**src/rtl/ring_pkg.sv**
```systemverilog
// Shared ring definitions: slot type codes, lock count and the owner-table entry layout.
// Pure declarations; no timing or flow control.
package ring_pkg;

  localparam int NLOCKS = 64;

  localparam logic [3:0] SLOT_TOKEN    = 4'd1;
  localparam logic [3:0] SLOT_NULL     = 4'd7;
  localparam logic [3:0] SLOT_LOCK     = 4'd9;
  localparam logic [3:0] SLOT_LOCKFAIL = 4'd10;
  localparam logic [3:0] SLOT_UNLOCK   = 4'd11;

  typedef struct packed {
    logic       valid;
    logic [3:0] owner;
  } lock_entry_t;

endpackage

```
**src/rtl/lock_owner_table.sv**
```systemverilog
// 64x5 lock owner RAM: one clocked write port, combinational read ports for the ring and the CPU.
// A write is visible to both read ports in the cycle after its clock edge; never stalls.
module lock_owner_table
  import ring_pkg::*;
(
  input  logic       clock,
  input  logic       we,
  input  logic [5:0] waddr,
  input  logic [4:0] wdata,
  input  logic [5:0] raddr_ring,
  output logic [4:0] rdata_ring,
  input  logic [5:0] raddr_io,
  output logic [4:0] rdata_io
);

  logic [4:0] mem_q [NLOCKS];

  // No reset: the owning FSM sweeps every entry to zero after reset.
  always_ff @(posedge clock) begin
    if (we) begin
      mem_q[waddr] <= wdata;
    end
  end

  assign rdata_ring = mem_q[raddr_ring];
  assign rdata_io   = mem_q[raddr_io];

endmodule

```
**src/rtl/lock_server.sv**
```systemverilog
// Ring lock station: grants/refuses Lock slots, consumes Unlocks, exposes the owner table as an I/O device.
// Ring path is one registered cycle; CPU I/O answers combinationally but stalls in INIT or on a ring write.
module lock_server
  import ring_pkg::*;
#(
  parameter logic [3:0] SRVID = 4'd14
) (
  input  logic        clock,
  input  logic        reset,
  input  logic [31:0] RingIn,
  input  logic [3:0]  SlotTypeIn,
  input  logic [3:0]  SrcDestIn,
  output logic [31:0] RingOut,
  output logic [3:0]  SlotTypeOut,
  output logic [3:0]  SrcDestOut,
  input  logic [8:3]  aq,
  input  logic        read,
  input  logic        selLockSrv,
  output logic [31:0] rqLockSrv,
  output logic        wrq,
  output logic        done,
  output logic        initBusy
);

  localparam logic STATE_INIT = 1'b0;
  localparam logic STATE_RUN  = 1'b1;

  logic        state_q, state_d;
  logic [5:0]  sweep_q, sweep_d;
  logic [15:0] fail_cnt_q, fail_cnt_d;
  logic [31:0] ring_out_q, ring_out_d;
  logic [3:0]  slot_type_q, slot_type_d;
  logic [3:0]  src_dest_q, src_dest_d;

  lock_entry_t ring_entry, io_entry;
  lock_entry_t ring_wdata, tbl_wdata;
  logic        ring_we, tbl_we;
  logic [5:0]  tbl_waddr;
  logic        is_run, io_rd_req, io_wr_req;

  lock_owner_table u_table (
    .clock      (clock),
    .we         (tbl_we),
    .waddr      (tbl_waddr),
    .wdata      (tbl_wdata),
    .raddr_ring (RingIn[5:0]),
    .rdata_ring (ring_entry),
    .raddr_io   (aq),
    .rdata_io   (io_entry)
  );

  assign is_run    = (state_q == STATE_RUN);
  assign io_rd_req = selLockSrv & read & is_run;
  assign io_wr_req = selLockSrv & ~read & is_run;

  always_comb begin
    ring_out_d  = RingIn;
    slot_type_d = SlotTypeIn;
    src_dest_d  = SrcDestIn;
    fail_cnt_d  = fail_cnt_q;
    ring_we     = 1'b0;
    ring_wdata  = '0;
    case (SlotTypeIn)
      SLOT_LOCK: begin
        if (!is_run) begin
          slot_type_d = SLOT_LOCKFAIL;
        end else if (!ring_entry.valid) begin
          ring_we    = 1'b1;
          ring_wdata = '{valid: 1'b1, owner: SrcDestIn};
        end else if (ring_entry.owner != SrcDestIn) begin
          slot_type_d = SLOT_LOCKFAIL;
          if (fail_cnt_q != 16'hFFFF) begin
            fail_cnt_d = fail_cnt_q + 16'd1;
          end
        end
      end
      SLOT_UNLOCK: begin
        if (RingIn[11:8] == SRVID) begin
          slot_type_d = SLOT_NULL;
          ring_out_d  = '0;
          src_dest_d  = '0;
          if (is_run && ring_entry.valid && (ring_entry.owner == SrcDestIn)) begin
            ring_we = 1'b1;
          end
        end
      end
      default: ;
    endcase
  end

  // Single write port: sweep in INIT, otherwise the ring beats a CPU clear.
  always_comb begin
    tbl_we    = 1'b0;
    tbl_waddr = '0;
    tbl_wdata = '0;
    if (!is_run) begin
      tbl_we    = 1'b1;
      tbl_waddr = sweep_q;
    end else if (ring_we) begin
      tbl_we    = 1'b1;
      tbl_waddr = RingIn[5:0];
      tbl_wdata = ring_wdata;
    end else if (io_wr_req) begin
      tbl_we    = 1'b1;
      tbl_waddr = aq;
    end
  end

  always_comb begin
    state_d = state_q;
    sweep_d = sweep_q;
    if (!is_run) begin
      sweep_d = sweep_q + 6'd1;
      if (sweep_q == 6'd63) begin
        state_d = STATE_RUN;
      end
    end
  end

  always_ff @(posedge clock or negedge reset) begin
    if (!reset) begin
      state_q     <= STATE_INIT;
      sweep_q     <= '0;
      fail_cnt_q  <= '0;
      ring_out_q  <= '0;
      slot_type_q <= SLOT_NULL;
      src_dest_q  <= '0;
    end else begin
      state_q     <= state_d;
      sweep_q     <= sweep_d;
      fail_cnt_q  <= fail_cnt_d;
      ring_out_q  <= ring_out_d;
      slot_type_q <= slot_type_d;
      src_dest_q  <= src_dest_d;
    end
  end

  assign RingOut     = ring_out_q;
  assign SlotTypeOut = slot_type_q;
  assign SrcDestOut  = src_dest_q;
  assign initBusy    = ~is_run;
  assign wrq         = io_rd_req;
  assign done        = io_rd_req | (io_wr_req & ~ring_we);
  assign rqLockSrv   = io_rd_req ? {fail_cnt_q, 11'b0, io_entry.valid, io_entry.owner} : 32'h0;

endmodule
```
**config.mk**
```make
export PLATFORM = asap7
export DESIGN_NAME = lock_server
export DESIGN_NICKNAME = d
export VERILOG_FILES = /design/src/rtl/ring_pkg.sv /design/src/rtl/lock_owner_table.sv /design/src/rtl/lock_server.sv
export SDC_FILE = /design/constraint.sdc
export NUM_CORES = 1
export LEC_CHECK = 0
export ABC_AREA = 1
export BUFFER_PORTS_ARGS = -buffer_cell BUFx4_ASAP7_75t_R
export CAP_MARGIN = 20
export CORE_ASPECT_RATIO = 2
export CORE_MARGIN = 0.5
export CORE_UTILIZATION = 35
export CORNER = TC
export CTS_BUF_LIST = BUFx4_ASAP7_75t_R
export DETAILED_ROUTE_END_ITERATION = 6
export HOLD_SLACK_MARGIN = 5.0
export PLACE_DENSITY = 0.51
export REMOVE_ABC_BUFFERS = 1
export SLEW_MARGIN = 20
export SYNTH_ARGS = -nofsm -noshare
export SYNTH_HDL_FRONTEND = slang
export SYNTH_HIERARCHICAL = 1
export SYNTH_MINIMUM_KEEP_SIZE = 0
export SYNTH_SLANG_ARGS = --single-unit
```
**constraint.sdc**
```tcl
# times in ps, capacitances in fF
create_clock -name clock -period 677 [get_ports clock]
set_input_delay 101.55 -clock clock [delete_from_list [all_inputs] [get_ports clock]]
set_output_delay 101.55 -clock clock [all_outputs]
set_load 0.5 [all_outputs]
```
==> summary.md, run 1 <==
| Metric | Value |
|---|---|
| Max clock buf depth | 3 |
| Distinct cells, synth | 33 |
| Die width | 23.7 um |
| Mapped Area | 360 um2 |
| Post-synthesis register bit count | 383 |
| Initial DRC count | 251 |
| Measured slew at the worst slew-check pin | approximately 280 ps |
| Starting Density | 35.3% |
| Antenna fix cells | 0 |
| CTS tree | built |
| Register Area | between 100 and 150 um2 |
| Die Ht | ~46 um |
| Final hold vios | 0 |
| Final cell count without fillers | 3492 |
| Final instance area | 402 um2 |
| VDD IR max | 1.11 mV |
| Clock sink count | 383 |
| Share of post-route cells with drive strength above 1 | about 26% |
| Final WS setup | 29.2 ps |
| Period utilization | 95.7% |
| Crit-path max FO | 28 |
| Largest net degree at the start of global routing | 72 |
| Total die area | 1100 um2 |
| Post-route ant nets | 0 |
| Top FF cell, synth | DFFHQNx1 |
| DRC errors left | 0 |
| Nets | 3159 |
| Htree depth | 2 |
| Sequential area share after synthesis | 32.6% |
| Commonest cells in the netlist | NOR2x1, OAI21x1, NAND2x1 |
| Routed length per instance | 3.06 um |
| Area leader, netlist | DFFHQNx1 |
| CP Capture Type | output port |
| Cells after synthesis | 2827 |
| Synth top area cells | DFFHQNx1, NOR2x1, OAI21x1, NAND2x1, AOI211x1 |
| Area Growth Syn to Fin | 11.8% |
| Fmax | 1.54 GHz |
| Mapped Avg Cell Area | 0.127 um2 |
| Total I/O pin count | roughly 130 |
| Max-slew headroom | a little under an eighth |
| RSZ-0062 raised after global routing | false |
| Minimum clock period | 648 ps |
| Routed vias/inst | 7.38 |
| Power Density | between 3000 and 4000 nW/um2 |
| Most numerous cell in the Yosys netlist | NOR2x1 |
| Top cell type's share of synthesized area | 25.9% |
| Drt pass-1 iters | 3 |
| Post-Place Cell Area | 389 um2 |
| Placed Cells incl. Taps | 3347 |
| Grt total ovfl | 0 |
| Ys async rst share | approximately 16% |
| Detailed Route WL | 10.7 mm |
| First-pass GRT wire length | 15.2 mm |
| Vias after detailed routing | 25800 |
| Static Leak | 367 nW |
| CTS root buf | BUFx4 |
| Hold Path Class | in2async |
| Vias in the first global route | 23600 |
| Total power | 1.34 mW |
| Total GRT Usage | roughly an eighth |
| Hold slack | 23.9 ps |
| Global placer's final weighted congestion | roughly 0.59 |
| Core Rows | approximately 170 |
| CTS clk-pin slew, worst paths | 19 ps |
| Core area | 1020 um2 |
| Worst slack, placed | -26.2 ps |
| Ys Warns | 33 |
| Data required time of the worst path | 575 ps |
| Slew Limit Fails | 0 |
| Startpoint types | input port |
| Worst path arrival time | 546 ps |
| Setup-failing EPs final | 0 |
| Status | completed |
| Area of the multi-input gates | 213 um2 |
| Port Buf Inserts | 113 |
| Clock Latency Late Sink | 114 ps |
| Max_cap viols | 0 |
| Filler Cell Count | between 4000 and 5000 |
| Worst Path Class, Setup | in2out |
| Clk_skew | 10.7 ps |
| CTS buffer count | 61 |
| Hpwl dp | 7.68 mm |
metal layers:
metal	wire, um	GRT usage [%]	vias to the layer above
M7	0	0	-
M6	0	0	0
M5	364	2.98	0
M4	559	1.54	162
M3	6300	29.0	1058
M2	3470	21.8	14800
M1	-	-	9781
report_power, final:
group / total [mW] / internal (mW) / switching [mW]
clock network: 0.508 / 0.249 / 0.259
logic: 0.192 / 0.0652 / 0.126
registers: 0.645 / 0.644 / 0.00107
state kept, by name, summed over array words and instances, names as in the netlist:
name	flops
u_table/mem_q	320
RingOut	32
fail_cnt_q	16
sweep_q	6
SrcDestOut	4
is_run	1
SlotTypeOut	4
layout make-up:
cell class,count,area share [%]
sequential,383,29.1
timing repair buffer,348,9.88
inverter,193,2.16
clock inverter,19,0.279
tap,334,2.42
clock buffer,93,2.36
tie,74,0.805
multi-input combinational,2048,53.0
cell usage in the layout (no fill, tap or decap), types with 29 or more instances in the layout:
cell / instances
BUFx6f: 123
BUFx3: 77
INVx2: 29
NAND2x1: 347
BUFx4: 202
OA21x2: 235
AND2x2: 64
AOI211x1: 145
OAI21x1: 434
TIEHIx1: 63
AO21x1: 95
DFFASRHQNx1: 63
INVx1: 180
NOR2x1: 585
AOI21x1: 73
DFFHQNx1: 320
BUFx2: 32
worst max-delay path, cell delays in order:
cell and delay (ps):
BUFx8 26, INVx5 24, BUFx10 29, OAI21x1 23, OAI21x1 18, NOR2x1 20
OAI21x1 25, AOI21x1 18, OAI21x1 24, NAND2x2 12, XNOR2x2 30, NAND2x1 10
NOR2x1 14, INVx1 14, OAI21x1 23, INVx2 12, BUFx3 18, AO21x1 20
BUFx4 27
final timing paths:
path | endpoint | cells after the start | slack (ps) | from
setup / recovery | done | 19 | 29 | RingIn[0]
min in group clock | SrcDestOut[3] | 3 | 25 | SrcDestIn[3]
hold / removal | fail_cnt_q[12] | 2 | 24 | reset
setup reg to reg | u_table/mem_q[42][4] | 23 | 108 | u_table/mem_q[0][2]
max in group asynchronous | SlotTypeOut[2] | 2 | 553 | reset
hold reg to reg | fail_cnt_q[6] | 1 | 57 | fail_cnt_q[6]
stage by stage:
step / setup TNS [ps] / utilization, %
2_1_floorplan: -378 / -
6_report: 0 / 39.4
3_3_place_gp: -6268 / 38.1
4_1_cts: 0 / 39.4
3_5_place_dp: -4737 / 38.1
5_1_grt: 0 / 39.4
what timing repair did:
action | in CTS | in global routing
endpoints found under the hold margin | 32 | 3
endpoints found under the setup margin | 0 | 1
setup buffers | 0 | 1
hold buffers | 29 | 3
resized for setup | 0 | 4
kinds of logic after synthesis:
| group | synth area share [%] |
|---|---|
| and+or+nand+nor | 25.8 |
| other | 0.0243 |
| xor gates and xnor gates | 0.847 |
| AOI/OAI and AO/OA | 32.5 |
| DFF | 32.6 |
| buffers and inverters | 8.25 |
Note: power is estimated with default switching activity, not from simulation.
==> inputs of run 2 (changes only) <==
--- a/config.mk
+++ b/config.mk
@@ -16,7 +16,6 @@
 export DETAILED_ROUTE_END_ITERATION = 6
 export HOLD_SLACK_MARGIN = 5.0
 export PLACE_DENSITY = 0.51
-export REMOVE_ABC_BUFFERS = 1
 export SLEW_MARGIN = 20
 export SYNTH_ARGS = -nofsm -noshare
 export SYNTH_HDL_FRONTEND = slang
==> summary.md, run 2 (synthesis results as in run 1) <==
| Metric | Value |
|---|---|
| Nets | roughly 3200 |
| Minimum clock period | 642 ps |
| Final hold vios | 0 |
| Startpoint types | input port |
| Final instance area | 403 um2 |
| Max-slew headroom | 33.3% |
| Largest register FFs | 320 |
| Max clock buf depth | 3 |
| Total die area | 1100 um2 |
| Starting Density | 35.3% |
| CTS buffer count | ~60 |
| Measured slew at the worst slew-check pin | around 210 ps |
| Core area | 1020 um2 |
| Post-Place Cell Area | 390 um2 |
| Fmax | 1.56 GHz |
| Total GRT Usage | 11.4% |
| CTS clk-pin slew, worst paths | roughly 19 ps |
| CP Capture Type | output port |
| First-pass GRT wire length | roughly 15 mm |
| WL M4 | 571 um |
| Worst path arrival time | between 500 and 600 ps |
| Port Buf Inserts | 113 |
| DRC errors left | 0 |
| Most flops, register | u_table/mem_q |
| Core Rows | between 150 and 200 |
| Hold Path Class | in2reg |
| Area Growth Syn to Fin | 11.9% |
| VDD IR max | about 0.99 mV |
| Detailed Route WL | 10.5 mm |
| Slew Limit Fails | 0 |
| Worst Path Class, Setup | in2out |
| Crit-path max FO | 17 |
| Total I/O pin count | about 130 |
| Hpwl dp | 7.60 mm |
| Max_cap viols | 0 |
| Initial DRC count | 365 |
| Die width | 23.7 um |
| Clk_skew | approximately 12 ps |
| CTS tree | built |
| CTS root buf | BUFx4 |
| Post-CTS resize count | 0 |
| Htree depth | 2 |
| Post-route ant nets | 0 |
| Commonest non-fill, non-tap cell in the layout | NOR2x1 |
| Period utilization | a little over nine tenths |
| Antenna fix cells | 0 |
| Hold slack | 21.7 ps |
| Vias after detailed routing | approximately 26000 |
| Global placer's final weighted congestion | slightly below 0.6 |
| Static Leak | roughly 370 nW |
| M3 routed wirelength | 6.15 mm |
| Post-CTS setup repair buffer count | 0 |
| Clock sink count | 383 |
| M2 Routed Length | 3.47 mm |
| Status | completed |
| Clock Latency Late Sink | approximately 120 ps |
| Power Density | approximately 3300 nW/um2 |
| Routed length per instance | 3.00 um |
| Drt pass-1 iters | 4 |
| Setup-failing EPs final | 0 |
| Largest net degree at the start of global routing | between 60 and 70 |
| Share of post-route cells with drive strength above 1 | 25.8% |
| Most frequent cells in the layout | NOR2x1, OAI21x1, NAND2x1 |
| RSZ-0062 raised after global routing | false |
| Die Ht | around 46 um |
| Data required time of the worst path | about 580 ps |
| Routed vias/inst | 7.30 |
| Vias in the first global route | between 20000 and 25000 |
| Grt total ovfl | 0 |
-- run 2: cell types whose count changed in the layout (fill, tap and decap cells not counted) --
cell | before | now
BUFx24 | 1 | 0
INVx2 | 29 | 35
INVx4 | 1 | 2
BUFx3 | 77 | 82
BUFx10 | 4 | 5
BUFx6f | 123 | 129
BUFx4 | 202 | 193
NOR2x1 | 585 | 589
NOR2x2 | 8 | 4
INVx3 | 1 | 0
INVx1 | 180 | 183
-- run 2: worst paths after layout --
kind / startpoint / slack, ps / depth (start not counted) / to
worst max-delay path: RingIn[0] / 35 / 19 / done
worst min-delay path: SrcDestIn[3] / 22 / 3 / SrcDestOut[3]
worst max register to register: u_table/mem_q[60][3] / 102 / 22 / u_table/mem_q[11][2]
worst min register to register: fail_cnt_q[6] / 56 / 1 / fail_cnt_q[6]
max in group asynchronous: reset / 569 / 2 / SlotTypeOut[0]
min in group asynchronous: reset / 25 / 2 / RingOut[5]
-- run 2: per-layer routing --
layer	up-vias	GRT usage, %	share of wire [%]
M1	9803	-	-
M2	14700	21.8	33
M3	962	28.3	59
M4	145	1.58	5.4
M5	0	2.59	2.9
M6	0	0	0
M7	-	0	0
-- run 2: worst max-delay path, cell delays in order --
cell      delay [ps]
BUFx8             27
BUFx6f            30
BUFx6f            36
NOR2x1            16
AOI211x1          22
NOR2x1            19
OAI21x1           17
AOI21x1           16
OAI21x1           28
NAND2x2           11
XNOR2x2           30
NAND2x1           10
NOR2x1            16
INVx1             16
OAI21x1           26
INVx2             27
BUFx3             26
AO21x1            21
BUFx4             26
-- run 2: repair_timing --
| item | in CTS | in global routing |
|---|---|---|
| setup endpoints to repair | 0 | 0 |
| hold endpoints to repair | 30 | 9 |
| hold buffers | 31 | 1 |
-- run 2: through the flow --
step	setup WS [ps]	utilization, %	cells	power, mW	TNS (ps)
CTS	41.0	39.5	3502	1.33	0
global placement	-17.7	38.2	3359	0.856	-2040
global route	20.7	39.5	3503	1.37	0
finish	34.5	39.5	3503	1.33	0
floorplan	61.3	-	2899	0.818	0
detailed placement	-20.0	38.2	3359	0.857	-2498
-- run 2: cell type report --
type,count,area (um2)
clock buffers,84,8.57
multi-input cells,2048,213
well taps,334,9.74
flip-flops and latches,383,117
fillers,4936,618
inverters,193,8.70
repair buffers,359,40.8
clock inverters,28,1.62
tie cells,74,3.24
-- run 2: power breakdown --
| group | internal (mW) | switching [mW] | total (mW) |
|---|---|---|---|
| sequential | 0.644 | 0.00108 | 0.645 |
| clock | 0.228 | 0.261 | 0.489 |
| combinational | 0.0663 | 0.125 | 0.192 |
==> inputs of run 3 (changes only) <==
--- a/config.mk
+++ b/config.mk
@@ -8,6 +8,8 @@
 export ABC_AREA = 1
 export BUFFER_PORTS_ARGS = -buffer_cell BUFx4_ASAP7_75t_R
 export CAP_MARGIN = 20
+export CELL_PAD_IN_SITES_DETAIL_PLACEMENT = 0
+export CELL_PAD_IN_SITES_GLOBAL_PLACEMENT = 2
 export CORE_ASPECT_RATIO = 2
 export CORE_MARGIN = 0.5
 export CORE_UTILIZATION = 35
@@ -15,7 +17,7 @@
 export CTS_BUF_LIST = BUFx4_ASAP7_75t_R
 export DETAILED_ROUTE_END_ITERATION = 6
 export HOLD_SLACK_MARGIN = 5.0
-export PLACE_DENSITY = 0.51
+export PLACE_DENSITY = 0.7
 export SLEW_MARGIN = 20
 export SYNTH_ARGS = -nofsm -noshare
 export SYNTH_HDL_FRONTEND = slang
==> summary.md, run 3 (synthesis results as in run 1) <==
| Metric | Value |
|---|---|
| Status | completed |
| Initial DRC count | 273 |
| Post-CTS resize count | 0 |
| Commonest non-fill, non-tap cell in the layout | NOR2x1 |
| Core area | ~1000 um2 |
| Most frequent cells in the layout | NOR2x1, OAI21x1, NAND2x1 |
| Static Leak | 363 nW |
| Starting Density | 35.3% |
| Detailed Route WL | 10.8 mm |
| CTS clk-pin slew, worst paths | 19 ps |
| Core Rows | about 170 |
| Slew Limit Fails | 0 |
| Vias in the first global route | 23300 |
| CTS tree | built |
| M2 Resource Use GR | 22.7% |
| Worst setup endpoint | done |
| Hold depth | 2 |
| R2r startpoint | u_table/mem_q[38][3] |
| M3 Use GR | 28.6% |
| Worst Path Class, Setup | in2out |
| CTS buffer count | 67 |
| Port Buf Inserts | 113 |
| Startpoint types | input port |
| Period utilization | a little over nine tenths |
| Max_cap viols | 0 |
| Die width | 23.7 um |
| Crit-path max FO | 33 |
| Area Growth Syn to Fin | 11.1% |
| Busiest layer in global routing | M3 |
| Drt pass-1 iters | 4 |
| Most flops, register | u_table/mem_q |
| Vias after detailed routing | roughly 26000 |
| Flop-to-flop setup slack | 103 ps |
| Max-slew headroom | 26.0% |
| DRC errors left | 0 |
| Total die area | 1100 um2 |
| Hpwl dp | 7.51 mm |
| RR Endpoint | u_table/mem_q[3][3] |
| CP Capture Type | output port |
| Max clock buf depth | 3 |
| Worst path arrival time | roughly 540 ps |
| Fmax | 1.56 GHz |
| Power Density | 3390 nW/um2 |
| First-pass GRT wire length | between 15 and 20 mm |
| Share of post-route cells with drive strength above 1 | 24.7% |
| CTS root buf | BUFx4 |
| VDD IR max | 0.979 mV |
| Minimum clock period | 643 ps |
| RSZ-0062 raised after global routing | false |
| Largest net degree at the start of global routing | 82 |
| Hold Path Class | in2reg |
| Post-CTS setup repair buffer count | 0 |
| Htree depth | 3 |
| Clock Latency Late Sink | 112 ps |
| Post-route ant nets | 0 |
| Total I/O pin count | 125 |
| Setup-failing EPs final | 0 |
| Measured slew at the worst slew-check pin | 237 ps |
| Clk_skew | 7.93 ps |
| Placed Cells incl. Taps | 3312 |
| Routed vias/inst | 7.43 |
| Die Ht | 46.3 um |
| Routed length per instance | between 3 and 4 um |
| Total GRT Usage | 11.7% |
| Final hold vios | 0 |
| Nets | ~3100 |
| Data required time of the worst path | roughly 580 ps |
| Antenna fix cells | 0 |
| M4 GRT Util | between 1.5 and 2% |
| Grt total ovfl | 0 |
| Final cell count without fillers | 3460 |
| Largest register FFs | 320 |
| Worst setup path start | RingIn[0] |
| Clock sink count | 383 |
| Worst R2R Path Depth | 23 |
| Setup TNS | 0 ps |
| Global placer's final weighted congestion | 0.593 |
run 3: worst min-delay path by stage:
| stage | endpoint | slack [ps] | startpoint |
|---|---|---|---|
| 2_1_floorplan | fail_cnt_q[6] | 55 | fail_cnt_q[6] |
| 3_3_place_gp | fail_cnt_q[6] | 56 | fail_cnt_q[6] |
| 3_5_place_dp | fail_cnt_q[2] | 57 | fail_cnt_q[2] |
| 4_1_cts | RingOut[7] | 5 | RingIn[7] |
| 5_1_grt | SlotTypeOut[3] | 6 | SlotTypeIn[3] |
| 6_report | SlotTypeOut[3] | 21 | SlotTypeIn[3] |
run 3: metal layers:
metal,wire (um),share of wire (%)
M7,0,0
M6,0,0
M5,294,2.7
M4,580,5.4
M3,6260,58
M2,3650,34
run 3: layout make-up:
cell class	instances	area, um2
tie cells	74	3.24
multi-input cells	2048	213
clock buffers	94	9.59
well taps	334	9.74
flip-flops and latches	383	117
clock inverters	23	1.33
inverters	193	8.70
fillers	5019	621
repair buffers	311	37.0
run 3: critical path: stages:
cell	delay [ps]
BUFx8	28
INVx5	16
BUFx10	36
OAI21x1	19
OAI21x1	17
NOR2x1	15
OAI21x1	23
AOI21x1	21
OAI21x1	27
NAND2x2	12
XNOR2x2	30
NAND2x1	10
NOR2x1	17
INVx1	17
OAI21x1	24
INVx2	14
BUFx6f	22
BUFx3	19
AO21x1	21
BUFx4	27
run 3: stage by stage:
step	util, %	power, mW	setup WS (ps)	cell area, um2	hold slack, ps
floorplan	-	0.818	61.3	363	54.9
global placement	37.9	0.856	-14.4	386	56.2
detailed placement	37.9	0.856	-11.7	386	56.8
CTS	39.1	1.36	42.2	399	5.01
global route	39.2	1.40	18.8	400	6.20
finish	39.2	1.35	34.0	400	21.0
run 3: what timing repair did:
item,4_1_cts,5_1_grt
hold buffers,26,5
setup endpoints to repair,0,0
hold endpoints to repair,36,5
run 3: where the power goes:
| group | switching, mW | internal (mW) |
|---|---|---|
| logic | 0.126 | 0.0642 |
| registers | 0.00106 | 0.644 |
| clock network | 0.264 | 0.254 |
| total | 0.391 | 0.963 |
